==> config.mk <==
export PLATFORM = asap7
export DESIGN_NAME = counter_driver
export DESIGN_NICKNAME = d
export VERILOG_FILES = /design/src/rtl/counter_driver_pkg.sv /design/src/rtl/counter_driver_ref_model.sv /design/src/rtl/counter_driver.sv
export SDC_FILE = /design/constraint.sdc
export NUM_CORES = 1
export LEC_CHECK = 0
export ABC_AREA = 0
export BUFFER_PORTS_ARGS = -buffer_cell BUFx2_ASAP7_75t_R
export CAP_MARGIN = 10
export CELL_PAD_IN_SITES_DETAIL_PLACEMENT = 0
export CELL_PAD_IN_SITES_GLOBAL_PLACEMENT = 1
export CORE_AREA = 1 1 9.1 12.5
export CORNER = TC
export DETAILED_ROUTE_END_ITERATION = 12
export DIE_AREA = 0 0 10.1 13.5
export PLACE_DENSITY = 0.87
export SETUP_SLACK_MARGIN = 5.0
export SYNTH_ARGS = -nofsm -noshare
export SYNTH_HDL_FRONTEND = slang
export SYNTH_SLANG_ARGS = --single-unit
export TNS_END_PERCENT = 10
==> constraint.sdc <==
# times in ps, capacitances in fF
create_clock -name clk -period 510 [get_ports clk]
set_input_delay 0 -clock clk [delete_from_list [all_inputs] [get_ports clk]]
set_output_delay 0 -clock clk [all_outputs]
set_load 3 [all_outputs]
==> src/rtl/counter_driver_pkg.sv <==
// Shared types and default sizes for the counter driver and its reference model.
package counter_drv_pkg;

    localparam int WIDTH_DEF  = 4;
    localparam int STEP_W_DEF = 16;
    localparam int ERR_W_DEF  = 8;

    typedef enum logic [1:0] {
        OP_LOAD  = 2'd0,
        OP_UP    = 2'd1,
        OP_DOWN  = 2'd2,
        OP_CLEAR = 2'd3
    } cmd_op_e;

    typedef enum logic [2:0] {
        IDLE   = 3'd0,
        DRIVE  = 3'd1,
        RUN    = 3'd2,
        SETTLE = 3'd3,
        RESP   = 3'd4
    } state_e;

endpackage

==> src/rtl/counter_driver_ref_model.sv <==
// Expected-count tracker for an up/down counter: clear, load, then +/-1 with
// modulo-2^WIDTH wrap, using the same priority as the counter itself.
module counter_ref_model
    import counter_drv_pkg::*;
#(
    parameter int WIDTH = WIDTH_DEF
) (
    input  logic             clk,
    input  logic             rst,
    input  logic             clear,
    input  logic             load,
    input  logic [WIDTH-1:0] load_data,
    input  logic             step,
    input  logic             up,
    output logic [WIDTH-1:0] exp_count
);

    always_ff @(posedge clk) begin
        if (rst || clear) begin
            exp_count <= '0;
        end else if (load) begin
            exp_count <= load_data;
        end else if (step) begin
            exp_count <= up ? exp_count + 1'b1 : exp_count - 1'b1;
        end
    end

endmodule

==> src/rtl/counter_driver.sv <==
// Command-driven initiator for an up/down counter: sequences load/clear/count
// controls, tracks the expected count and reports the observed count plus mismatch.
module counter_driver
    import counter_drv_pkg::*;
#(
    parameter int WIDTH  = WIDTH_DEF,
    parameter int STEP_W = STEP_W_DEF,
    parameter int ERR_W  = ERR_W_DEF
) (
    input  logic              clk,
    input  logic              rst,
    input  logic              cmd_valid,
    output logic              cmd_ready,
    input  logic [1:0]        cmd_op,
    input  logic [WIDTH-1:0]  cmd_data,
    input  logic [STEP_W-1:0] cmd_steps,
    output logic              rsp_valid,
    input  logic              rsp_ready,
    output logic [WIDTH-1:0]  rsp_count,
    output logic              rsp_err,
    output logic [ERR_W-1:0]  err_count,
    output logic              cnt_rst_n,
    output logic              cnt_load_n,
    output logic              cnt_up_down,
    output logic              cnt_ce,
    output logic [WIDTH-1:0]  cnt_data_load,
    input  logic [WIDTH-1:0]  cnt_count_out,
    output state_e            state_dbg
);

    // Handshakes: a transfer happens on a rising edge where valid && ready are both 1;
    // the source holds valid and payload stable until then, and ready never depends on valid.
    state_e              state;
    cmd_op_e             op_q;
    logic [WIDTH-1:0]    data_q;
    logic [STEP_W-1:0]   steps_left;
    logic [WIDTH-1:0]    exp_count;
    logic                ref_clear;
    logic                ref_load;
    logic                ref_step;
    logic                ref_up;
    logic                mismatch;

    assign state_dbg = state;
    assign ref_clear = (state == DRIVE) && (op_q == OP_CLEAR);
    assign ref_load  = (state == DRIVE) && (op_q == OP_LOAD);
    assign ref_step  = (state == RUN);
    assign ref_up    = (op_q == OP_UP);
    assign mismatch  = (cnt_count_out != exp_count);

    counter_ref_model #(.WIDTH(WIDTH)) u_ref (
        .clk       (clk),
        .rst       (rst),
        .clear     (ref_clear),
        .load      (ref_load),
        .load_data (data_q),
        .step      (ref_step),
        .up        (ref_up),
        .exp_count (exp_count)
    );

    always_ff @(posedge clk) begin
        if (rst) begin
            state         <= IDLE;
            cmd_ready     <= 1'b0;
            op_q          <= OP_LOAD;
            data_q        <= '0;
            steps_left    <= '0;
            rsp_valid     <= 1'b0;
            rsp_count     <= '0;
            rsp_err       <= 1'b0;
            err_count     <= '0;
            cnt_rst_n     <= 1'b0;
            cnt_load_n    <= 1'b1;
            cnt_up_down   <= 1'b1;
            cnt_ce        <= 1'b0;
            cnt_data_load <= '0;
        end else begin
            // Controls fall back to idle unless the next state drives them.
            cnt_rst_n  <= 1'b1;
            cnt_load_n <= 1'b1;
            cnt_ce     <= 1'b0;
            case (state)
                IDLE: begin
                    cmd_ready <= 1'b1;
                    if (cmd_valid && cmd_ready) begin
                        cmd_ready  <= 1'b0;
                        op_q       <= cmd_op_e'(cmd_op);
                        data_q     <= cmd_data;
                        steps_left <= cmd_steps;
                        case (cmd_op_e'(cmd_op))
                            OP_LOAD: begin
                                state         <= DRIVE;
                                cnt_load_n    <= 1'b0;
                                cnt_data_load <= cmd_data;
                            end
                            OP_CLEAR: begin
                                state     <= DRIVE;
                                cnt_rst_n <= 1'b0;
                            end
                            default: begin
                                if (cmd_steps != '0) begin
                                    state       <= RUN;
                                    cnt_ce      <= 1'b1;
                                    cnt_up_down <= (cmd_op_e'(cmd_op) == OP_UP);
                                end else begin
                                    state <= SETTLE;
                                end
                            end
                        endcase
                    end
                end
                DRIVE: begin
                    state <= SETTLE;
                end
                RUN: begin
                    steps_left <= steps_left - 1'b1;
                    if (steps_left == STEP_W'(1)) begin
                        state <= SETTLE;
                    end else begin
                        cnt_ce <= 1'b1;
                    end
                end
                SETTLE: begin
                    rsp_valid <= 1'b1;
                    rsp_count <= cnt_count_out;
                    rsp_err   <= mismatch;
                    if (mismatch && (err_count != {ERR_W{1'b1}})) begin
                        err_count <= err_count + 1'b1;
                    end
                    state <= RESP;
                end
                RESP: begin
                    if (rsp_ready) begin
                        rsp_valid <= 1'b0;
                        cmd_ready <= 1'b1;
                        state     <= IDLE;
                    end
                end
                default: begin
                    state <= IDLE;
                end
            endcase
        end
    end

endmodule

==> impl_metrics.csv, run 1 <==
group,metric,value,unit
sta,slew_headroom,15.7,%
worst_setup_path,worstPathRequired,557,ps
floorplan,die_y,13.5,um
sta,setup-violations-final,0,
sta,worst_pin_slew,270,ps
final_layout,final_cell_mix,"100 x BUFx2, 53 x INVx1, 52 x DFFHQNx1",
pwr,power_density,10700,mW/mm2
sta,skew,3.30,ps
placed_design,dp_hpwl,655,um
sta,setup_ws,170,ps
placed_design,portBuffers,55,
final_layout,n_antenna_cell,0,
global_route,grt_util_all_layers,8.18,%
sta,rsz0062_at_grt,"false",
clocking,holdBufCountCts,45,
logic_synthesis,avgSynthCellArea,0.125,um2
clocking,cts_tree,"built",
placed_design,dpl_cell_area,47.7,um2
clocking,cts.path.max_buffers,2,
detailed_routing,route.detailed.drc,0,
final_layout,nets,465,
detailed_routing,wl_per_cell,1.73,um
placed_design,gp_congestion,0.519,
detailed_routing,firstDrtPassIters,2,
sta,tns,0,ps
clocking,path_clk_slew,30,ps
clocking,cts.repair.resized,0,
clocking,cts_setup_buffers,0,
final_layout,finalInstanceArea,52.4,um2
global_route,grt_pass1_vias,3357,
placed_design,placedCellCount,466,
floorplan,chipWidth,10.1,um
detailed_routing,vias_per_cell,6.55,
clocking,cts_num_sinks,52,
min_path,hp-class,"in2reg",
final_layout,drive_gt1_share,43.9,%
detailed_routing,num_vias,3399,
worst_setup_path,critPathCaptureType,"register",
pwr,p_leak,45.8,nW
floorplan,io_pins,56,
run,maxCapViolations,0,
logic_synthesis,synth.net_count,371,
clocking,cts_root_buf,"BUFx4",
logic_synthesis,synth.distinct_cells,37,
clocking,cts_buffers,5,
logic_synthesis,syn-instance-count,340,
sta,final-hold-violation-count,0,
global_route,grt_max_degree,40,
logic_synthesis,yosysSeqAreaShare,35.8,%
clocking,clk_latency,59,ps
pwr,irDropWorstVdd,3520,uV
sta,fin_crit,340,ps
sta,period_share,66.6,%
global_route,grt_overflow,0,
logic_synthesis,synth-main-ff-cell,"DFFHQNx1",
detailed_routing,ant_nets,0,
worst_setup_path,crit_type,"reg2reg",
final_layout,area_growth_syn_to_layout,23.8,%
sta,finalMaxSlewViolations,0,
worst_setup_path,cp_max_fo,19,
worst_setup_path,crit_arrival,387,ps
logic_synthesis,async_flop_share,0,%
global_route,grt_pass1_wl,1460,um
detailed_routing,drtIter0Drc,82,
floorplan,core,91.2,um2
sta,clock.fmax,2.94,GHz
clocking,htree_levels,2,
logic_synthesis,ys_ff_latch,52,
worst_setup_path,cp-start-kind,"register",
floorplan,rows,42,
detailed_routing,postRouteWirelength,897,um
outcome,status,"complete, no violations",
floorplan,initial_core_util,46.4,%
floorplan,dieArea,136,um2
final_layout,instances_no_fill,519,
placed_design,dp_slack,176,ps
logic_synthesis,yosysWarnings,1,
final_layout,final_common_cell,"BUFx2",
logic_synthesis,syn_area,42.4,um2
==> power breakdown <==
| group | switching (W) | total (W) | internal (W) |
|---|---|---|---|
| Sequential | 0.0000339 | 0.000204 | 0.000170 |
| Combinational | 0.000131 | 0.000257 | 0.000126 |
| Clock | 0.0000412 | 0.000101 | 0.0000603 |
==> worst max-delay path, stage by stage, from the launching register on <==
cell	delay, ps
DFFHQNx1	95
INVx2	41
NAND2x1	93
OR2x2	50
AO21x1	19
AND3x1	24
==> sequential cells by signal (all words and copies together) (netlist names) <==
signal	cells
op_q	2
cnt_load_n	1
cnt_ce	1
data_q	4
cnt_up_down	1
cmd_ready	1
rsp_valid	1
rsp_count	4
cnt_data_load	4
steps_left	16
rsp_err	1
err_count	8
u_ref.exp_count	4
cnt_rst_n	1
state_dbg	3
==> path summary, 6_finish.rpt <==
check / from / endpoint / slack, ps / cells after the start
min: cmd_steps[6] / steps_left[6]$_SDFFE_PP0P_ / 2 / 5
min reg2reg: err_count[7]$_SDFFE_PP0P_ / err_count[7]$_SDFFE_PP0P_ / 57 / 1
max: state_dbg[1]$_SDFFE_PP0P_ / steps_left[3]$_SDFFE_PP0P_ / 170 / 5
max reg2reg: state_dbg[1]$_SDFFE_PP0P_ / steps_left[3]$_SDFFE_PP0P_ / 170 / 5
==> logic make-up after synthesis <==
family	synth area share, %
and+or+nand+nor	27.7
AOI/OAI and AO/OA	23.8
buffers and inverters	8.47
DFF	35.8
xor gates and xnor gates	3.79
adders and majority gates	0.482
==> cell usage after synthesis (4+ instances only) <==
library cell | count | share of area [%]
INVx1 | 53 | 5.5
DFFHQNx1 | 52 | 36
OA211x2 | 21 | 5.8
AND2x2 | 19 | 3.9
AO21x1 | 19 | 3.9
NOR2x1 | 17 | 3.5
OA21x2 | 17 | 4.1
AND3x1 | 16 | 3.3
NAND2x1 | 12 | 2.5
OR3x1 | 12 | 2.5
AND4x1 | 11 | 2.7
OR4x1 | 10 | 2.4
AOI21x1 | 9 | 2.5
OAI21x1 | 8 | 2.2
XNOR2x2 | 8 | 3.0
BUFx2 | 7 | 1.2
OR2x2 | 7 | 1.4
AND5x1 | 5 | 1.4
AO32x1 | 4 | 1.1
BUFx3 | 4 | 0.83
==> per-stage QoR <==
| step | hold slack, ps | total power [W] | util [%] |
|---|---|---|---|
| floorplan | 6.93 | 0.000430 | - |
| global placement | 32.6 | 0.000456 | 52.2 |
| detailed placement | 33.2 | 0.000458 | 52.2 |
| CTS | 1.52 | 0.000561 | 57.5 |
| global route | 0.602 | 0.000579 | 57.5 |
| finish | 2.30 | 0.000562 | 57.5 |
==> final cells by class <==
type / instances / area (um2)
fill: 492 / 38.8
multi-input combinational: 220 / 23.6
sequential: 52 / 15.2
timing repair buffer: 100 / 7.29
tap: 84 / 2.45
inverter: 55 / 2.43
clock buffer: 8 / 1.50
==> per-layer routing <==
| metal | track usage [%] | vias up | wire length, um |
|---|---|---|---|
| M7 | 0 | - | 0 |
| M6 | 0 | 0 | 0 |
| M5 | 2.25 | 0 | 28 |
| M4 | 2.31 | 30 | 59 |
| M3 | 19.1 | 140 | 487 |
| M2 | 15.5 | 1850 | 322 |
| M1 | - | 1379 | - |
No activity file was read; power rests on OpenSTA's default activity.
==> run 2, diff against run 1 <==
Settings changed: ABC_AREA 0 to 1, CORE_AREA 1 1 9.1 12.5 to 1 1 10.3 14.1, DIE_AREA 0 0 10.1 13.5 to 0 0 11.3 15.1, PLACE_DENSITY 0.87 to 0.78.
Clock period 510 ps to 300 ps, I/O delays scaled along.
==> impl_metrics.csv, run 2 <==
group,metric,value,unit
sta,clock.fmax,3.52,GHz
sta,worst_pin_slew,118,ps
logic_synthesis,synthSimpleGateAreaFrac,24.3,%
sta,period_share,94.6,%
final_layout,largest_reg_flops,16,
floorplan,dieArea,171,um2
floorplan,io_pins,56,
worst_setup_path,crit_arrival,333,ps
final_layout,drive_gt1_share,41.0,%
sta,setup_ws,16.2,ps
logic_synthesis,synthAdderAreaFrac,0.437,%
detailed_routing,route.detailed.drc,0,
placed_design,placedCellCount,541,
sta,fin_crit,284,ps
floorplan,initial_core_util,39.1,%
sta,timing.hold.ws,1.12,ps
pwr,seqPwrFrac,31.9,%
clocking,cts_buffers,5,
pwr,irDropWorstVdd,4260,uV
clocking,cts.repair.resized,0,
logic_synthesis,ys_ff_latch,52,
logic_synthesis,yosysWarnings,1,
global_route,grt_overflow,0,
logic_synthesis,synth_area_leader_cell,"DFFHQNx1",
detailed_routing,num_vias,3647,
clocking,cts_root_buf,"BUFx4",
final_layout,seqCellArea,15.2,um2
detailed_routing,ant_nets,0,
placed_design,gp_congestion,0.564,
final_layout,postLayoutCoreUtil,49.8,%
pwr,p_leak,52.3,nW
worst_setup_path,crit_type,"reg2reg",
placed_design,portBuffers,55,
final_layout,final_common_cell,"BUFx2",
sta,rsz0062_at_grt,"false",
final_layout,final_cell_mix,"122 x BUFx2, 66 x INVx1, 52 x DFFHQNx1",
min_path,hp-class,"in2reg",
global_route,grt_pass1_vias,3714,
floorplan,core,120,um2
placed_design,dp_slack,16.4,ps
floorplan,rows,48,
logic_synthesis,synth_comb_area_leader,"compound AO/OA/AOI/OAI gates",
clocking,clk_latency,59,ps
sta,tns,0,ps
final_layout,area_growth_syn_to_layout,27.4,%
pwr,switching_share,42.5,%
sta,setup-violations-final,0,
logic_synthesis,synth_top_area_share,32.4,%
sta,skew,3.36,ps
logic_synthesis,synth.net_count,424,
logic_synthesis,avgSynthCellArea,0.119,um2
logic_synthesis,synth.distinct_cells,37,
logic_synthesis,synthTopCellsByArea,"DFFHQNx1 32%, NAND2x1 8.8%, OA21x2 7.9%",
clocking,path_clk_slew,29,ps
pwr,intPower,0.000621,W
run,maxCapViolations,0,
final_layout,n_antenna_cell,0,
final_layout,top_regs,"steps_left (16), err_count (8)",
outcome,status,"complete, no violations",
logic_synthesis,synth_most_common_cell,"INVx1",
sta,finalMaxSlewViolations,0,
logic_synthesis,yosysSeqAreaShare,32.4,%
pwr,pwr-share-clk,13.0,%
global_route,grt_util_all_layers,7.41,%
worst_setup_path,cp-start-kind,"register",
final_layout,instances_no_fill,616,
pwr,power_frac_comb,55.1,%
pwr,p_sw,0.000458,W
floorplan,chipWidth,11.3,um
logic_synthesis,async_flop_share,0,%
pwr,power_density,18100,mW/mm2
logic_synthesis,syn_area,46.8,um2
detailed_routing,vias_per_cell,5.92,
detailed_routing,firstDrtPassIters,3,
detailed_routing,drtIter0Drc,46,
floorplan,die_y,15.1,um
global_route,grt_max_degree,29,
logic_synthesis,syn-instance-count,393,
final_layout,nets,550,
sta,final-hold-violation-count,0,
final_layout,largest-register,"steps_left",
sta,slew_headroom,63.0,%
clocking,cts_num_sinks,52,
detailed_routing,postRouteWirelength,989,um
clocking,cts.path.max_buffers,2,
global_route,grt_pass1_wl,1650,um
logic_synthesis,synth_compound_area_share,28.0,%
detailed_routing,wl_per_cell,1.61,um
logic_synthesis,synth_xor_area_share,5.49,%
logic_synthesis,synth_commonest_cells,"66 x INVx1, 52 x DFFHQNx1, 47 x NAND2x1",
final_layout,multi_input_comb_area,27.2,um2
logic_synthesis,synth-main-ff-cell,"DFFHQNx1",
worst_setup_path,worstPathRequired,349,ps
worst_setup_path,critPathCaptureType,"register",
final_layout,n_fill_cell,656,
clocking,cts_tree,"built",
worst_setup_path,cp_max_fo,20,
placed_design,dp_hpwl,746,um
clocking,htree_levels,2,
-- run 2: power by group through the flow --
stage | clock network [W] | registers (W) | logic, W
floorplan | 0 | 0.000347 | 0.000503
global placement | 0 | 0.000354 | 0.000570
detailed placement | 0 | 0.000354 | 0.000572
CTS | 0.000143 | 0.000344 | 0.000594
global route | 0.000148 | 0.000348 | 0.000623
finish | 0.000141 | 0.000344 | 0.000595
-- run 2: timing repair --
item / in CTS / in global routing
setup endpoints to repair: 0 / 1
hold buffers: 65 / 1
hold endpoints to repair: 36 / 1
setup buffers: 0 / 1
-- run 2: final timing paths --
kind	cells past startpoint	end	slack, ps	startpoint
setup / recovery	7	steps_left[5]$_SDFFE_PP0P_	16	state_dbg[2]$_SDFFE_PP0P_
hold / removal	6	cnt_up_down$_SDFFE_PP1P_	1	cmd_op[0]
setup reg to reg	7	steps_left[5]$_SDFFE_PP0P_	16	state_dbg[2]$_SDFFE_PP0P_
hold reg to reg	1	data_q[0]$_SDFFE_PP0P_	51	data_q[0]$_SDFFE_PP0P_
-- run 2: final cells by class --
type	instances	area share (%)
Timing Repair Buffer	131	16.7
Tap cell	96	4.70
Inverter	72	5.58
Multi-Input combinational cell	257	45.7
Clock buffer	8	1.91
Sequential cell	52	25.5
-- run 2: worst max-delay path, cell delays in order (launching register included) --
cell	delay [ps]
DFFHQNx1	71
NAND2x1	40
NOR2x2	32
BUFx6f	35
AO21x1	33
AOI22x1	16
OA21x2	23
BUFx2	17
-- run 2: logic make-up (layout without fill, tap and decap cells) --
family          Yosys count  after routing
simple gates            121            121
flops                    52             52
buf+inv                  84            211
fa+ha+maj                 1              1
xor+xnor                 16             16
compound gates          119            119
-- run 2: per-stage QoR --
stage | area (um2) | power (W)
after floorplan | 46.8 | 0.000849
after detailed placement | 53.5 | 0.000926
after global placement | 53.5 | 0.000924
after CTS | 59.3 | 0.00108
after global routing | 59.6 | 0.00112
final | 59.6 | 0.00108
-- run 2: layer usage --
metal | up-vias | global-route usage [%] | wire length [um]
M7 | - | 0 | 0
M6 | 0 | 0 | 0
M5 | 0 | 2.49 | 40
M4 | 39 | 1.73 | 60
M3 | 137 | 17.2 | 541
M2 | 1959 | 14.0 | 346
M1 | 1512 | - | -
==> run 3, diff against run 2 <==
Clock period 300 ps to 260 ps, I/O delays scaled along.
==> impl_metrics.csv, run 3 (synthesis gave the netlist of run 2 again) <==
group,metric,value,unit
outcome,status,"complete, no violations",
pwr,pwr-share-clk,9.9,%
pwr,power_frac_comb,58.4,%
sta,skew,3.88,ps
global_route,grt_max_degree,29,
placed_design,portBuffers,55,
final_layout,seqCellArea,15.2,um2
clocking,path_clk_slew,29,ps
final_layout,final_common_cell,"BUFx2",
final_layout,postLayoutCoreUtil,50.5,%
global_route,grt_util_all_layers,7.12,%
global_route,grt_pass1_wl,1570,um
pwr,p_leak,54.3,nW
sta,setup-violations-final,0,
detailed_routing,firstDrtPassIters,2,
clocking,cts_tree,"built",
worst_setup_path,crit_arrival,295,ps
final_layout,final_cell_mix,"118 x BUFx2, 66 x INVx1, 52 x DFFHQNx1",
global_route,grt_overflow,0,
placed_design,dp_hpwl,736,um
floorplan,rows,48,
sta,finalMaxSlewViolations,0,
worst_setup_path,worstPathRequired,308,ps
global_route,grt_pass1_vias,3703,
detailed_routing,route.detailed.drc,0,
sta,slew_headroom,61.8,%
run,maxCapViolations,0,
worst_setup_path,cp_max_fo,8,
pwr,power_density,20300,mW/mm2
clocking,cts_root_buf,"BUFx4",
final_layout,n_fill_cell,662,
final_layout,top_regs,"steps_left (16), err_count (8)",
clocking,clk_latency,59,ps
pwr,seqPwrFrac,31.7,%
final_layout,drive_gt1_share,42.7,%
floorplan,die_y,15.1,um
clocking,cts.path.max_buffers,2,
min_path,hp-class,"in2reg",
clocking,htree_levels,2,
detailed_routing,ant_nets,0,
final_layout,n_antenna_cell,0,
sta,final-hold-violation-count,0,
worst_setup_path,crit_type,"reg2reg",
final_layout,multi_input_comb_area,27.2,um2
final_layout,nets,564,
detailed_routing,wl_per_cell,1.51,um
placed_design,dpl_cell_area,55.1,um2
pwr,switching_share,42.7,%
pwr,p_sw,0.000525,W
sta,clock.fmax,4.04,GHz
worst_setup_path,cp-start-kind,"register",
sta,worst_pin_slew,122,ps
final_layout,largest-register,"steps_left",
sta,fin_crit,247,ps
floorplan,dieArea,171,um2
floorplan,io_pins,56,
final_layout,finalInstanceArea,60.5,um2
pwr,irDropWorstVdd,5530,uV
detailed_routing,vias_per_cell,5.80,
placed_design,gp_congestion,0.528,
sta,period_share,95.1,%
floorplan,initial_core_util,39.1,%
detailed_routing,postRouteWirelength,949,um
sta,rsz0062_at_grt,"true",
worst_setup_path,critPathCaptureType,"register",
clocking,cts_buffers,5,
floorplan,core,120,um2
final_layout,largest_reg_flops,16,
final_layout,area_growth_syn_to_layout,29.4,%
floorplan,chipWidth,11.3,um
clocking,cts_num_sinks,52,
detailed_routing,drtIter0Drc,23,
pwr,intPower,0.000704,W
sta,tns,0,ps
detailed_routing,num_vias,3651,
## run 3: changes by cell type in the layout (fill, tap and decap cells not counted)
cell / before / now
BUFx3: 6 / 25
BUFx2: 122 / 118
AND4x1: 1 / 0
AND4x2: 1 / 2
BUFx24: 1 / 0
BUFx4f: 1 / 0
INVx5: 0 / 1
## run 3: repair_timing
item / 4_1_cts / 5_1_grt
hold buffers: 60 / 1
gates resized for setup: 0 / 1
setup buffers: 0 / 2
endpoints found under the hold margin: 34 / 1
setup endpoints to repair: 0 / 3
## run 3: critical path, stage by stage (launching register included)
cell and delay, ps:
DFFHQNx1 63, BUFx6f 28, INVx4 10, NOR2x1 26
AND2x2 42, OA21x2 28, OA21x2 21, BUFx2 17
## run 3: per-layer routing
layer | global-route usage [%] | vias to the layer above | wire length [um]
M3 | 15.9 | 135 | 505
M5 | 2.56 | 0 | 36
M6 | 0 | 0 | 0
M4 | 1.81 | 35 | 59
M2 | 14.0 | 1941 | 346
M1 | - | 1540 | -
M7 | 0 | - | 0
## run 3: power by group through the flow
stage	Clock, W	Combinational (W)	Sequential [W]
floorplan	0	0.000580	0.000400
global placement	0	0.000699	0.000402
detailed placement	0	0.000702	0.000402
CTS	0.000124	0.000721	0.000390
global route	0.000131	0.000755	0.000394
finish	0.000122	0.000717	0.000390
## run 3: path summary, 6_finish.rpt
| path | slack [ps] | cells after the start | end | startpoint |
|---|---|---|---|---|
| worst max-delay path | 13 | 7 | op_q[0]$_SDFFE_PP0P_ | state_dbg[1]$_SDFFE_PP0P_ |
| worst min register to register | 56 | 1 | data_q[0]$_SDFFE_PP0P_ | data_q[0]$_SDFFE_PP0P_ |
| worst min-delay path | 3 | 5 | steps_left[7]$_SDFFE_PP0P_ | cmd_steps[7] |
| worst max register to register | 13 | 7 | op_q[0]$_SDFFE_PP0P_ | state_dbg[1]$_SDFFE_PP0P_ |
## run 3: area by class of cell
| type | count | share of cell area, % |
|---|---|---|
| Multi-Input combinational cell | 257 | 45.0 |
| Sequential cell | 52 | 25.1 |
| Timing Repair Buffer | 145 | 18.6 |
| Inverter | 72 | 5.50 |
| Tap cell | 96 | 4.63 |
| Clock buffer | 7 | 1.08 |
| Clock inverter | 1 | 0.169 |
## run 3: per-stage QoR
step | hold slack [ps] | instances | worst slack, ps | total power (W)
floorplan | 4.47 | 393 | 0.307 | 0.000980
global placement | 24.1 | 559 | 15.0 | 0.00110
detailed placement | 24.6 | 559 | 10.1 | 0.00110
CTS | 0.244 | 627 | 12.6 | 0.00124
global route | 1.20 | 630 | 2.98 | 0.00128
finish | 2.94 | 630 | 12.7 | 0.00123
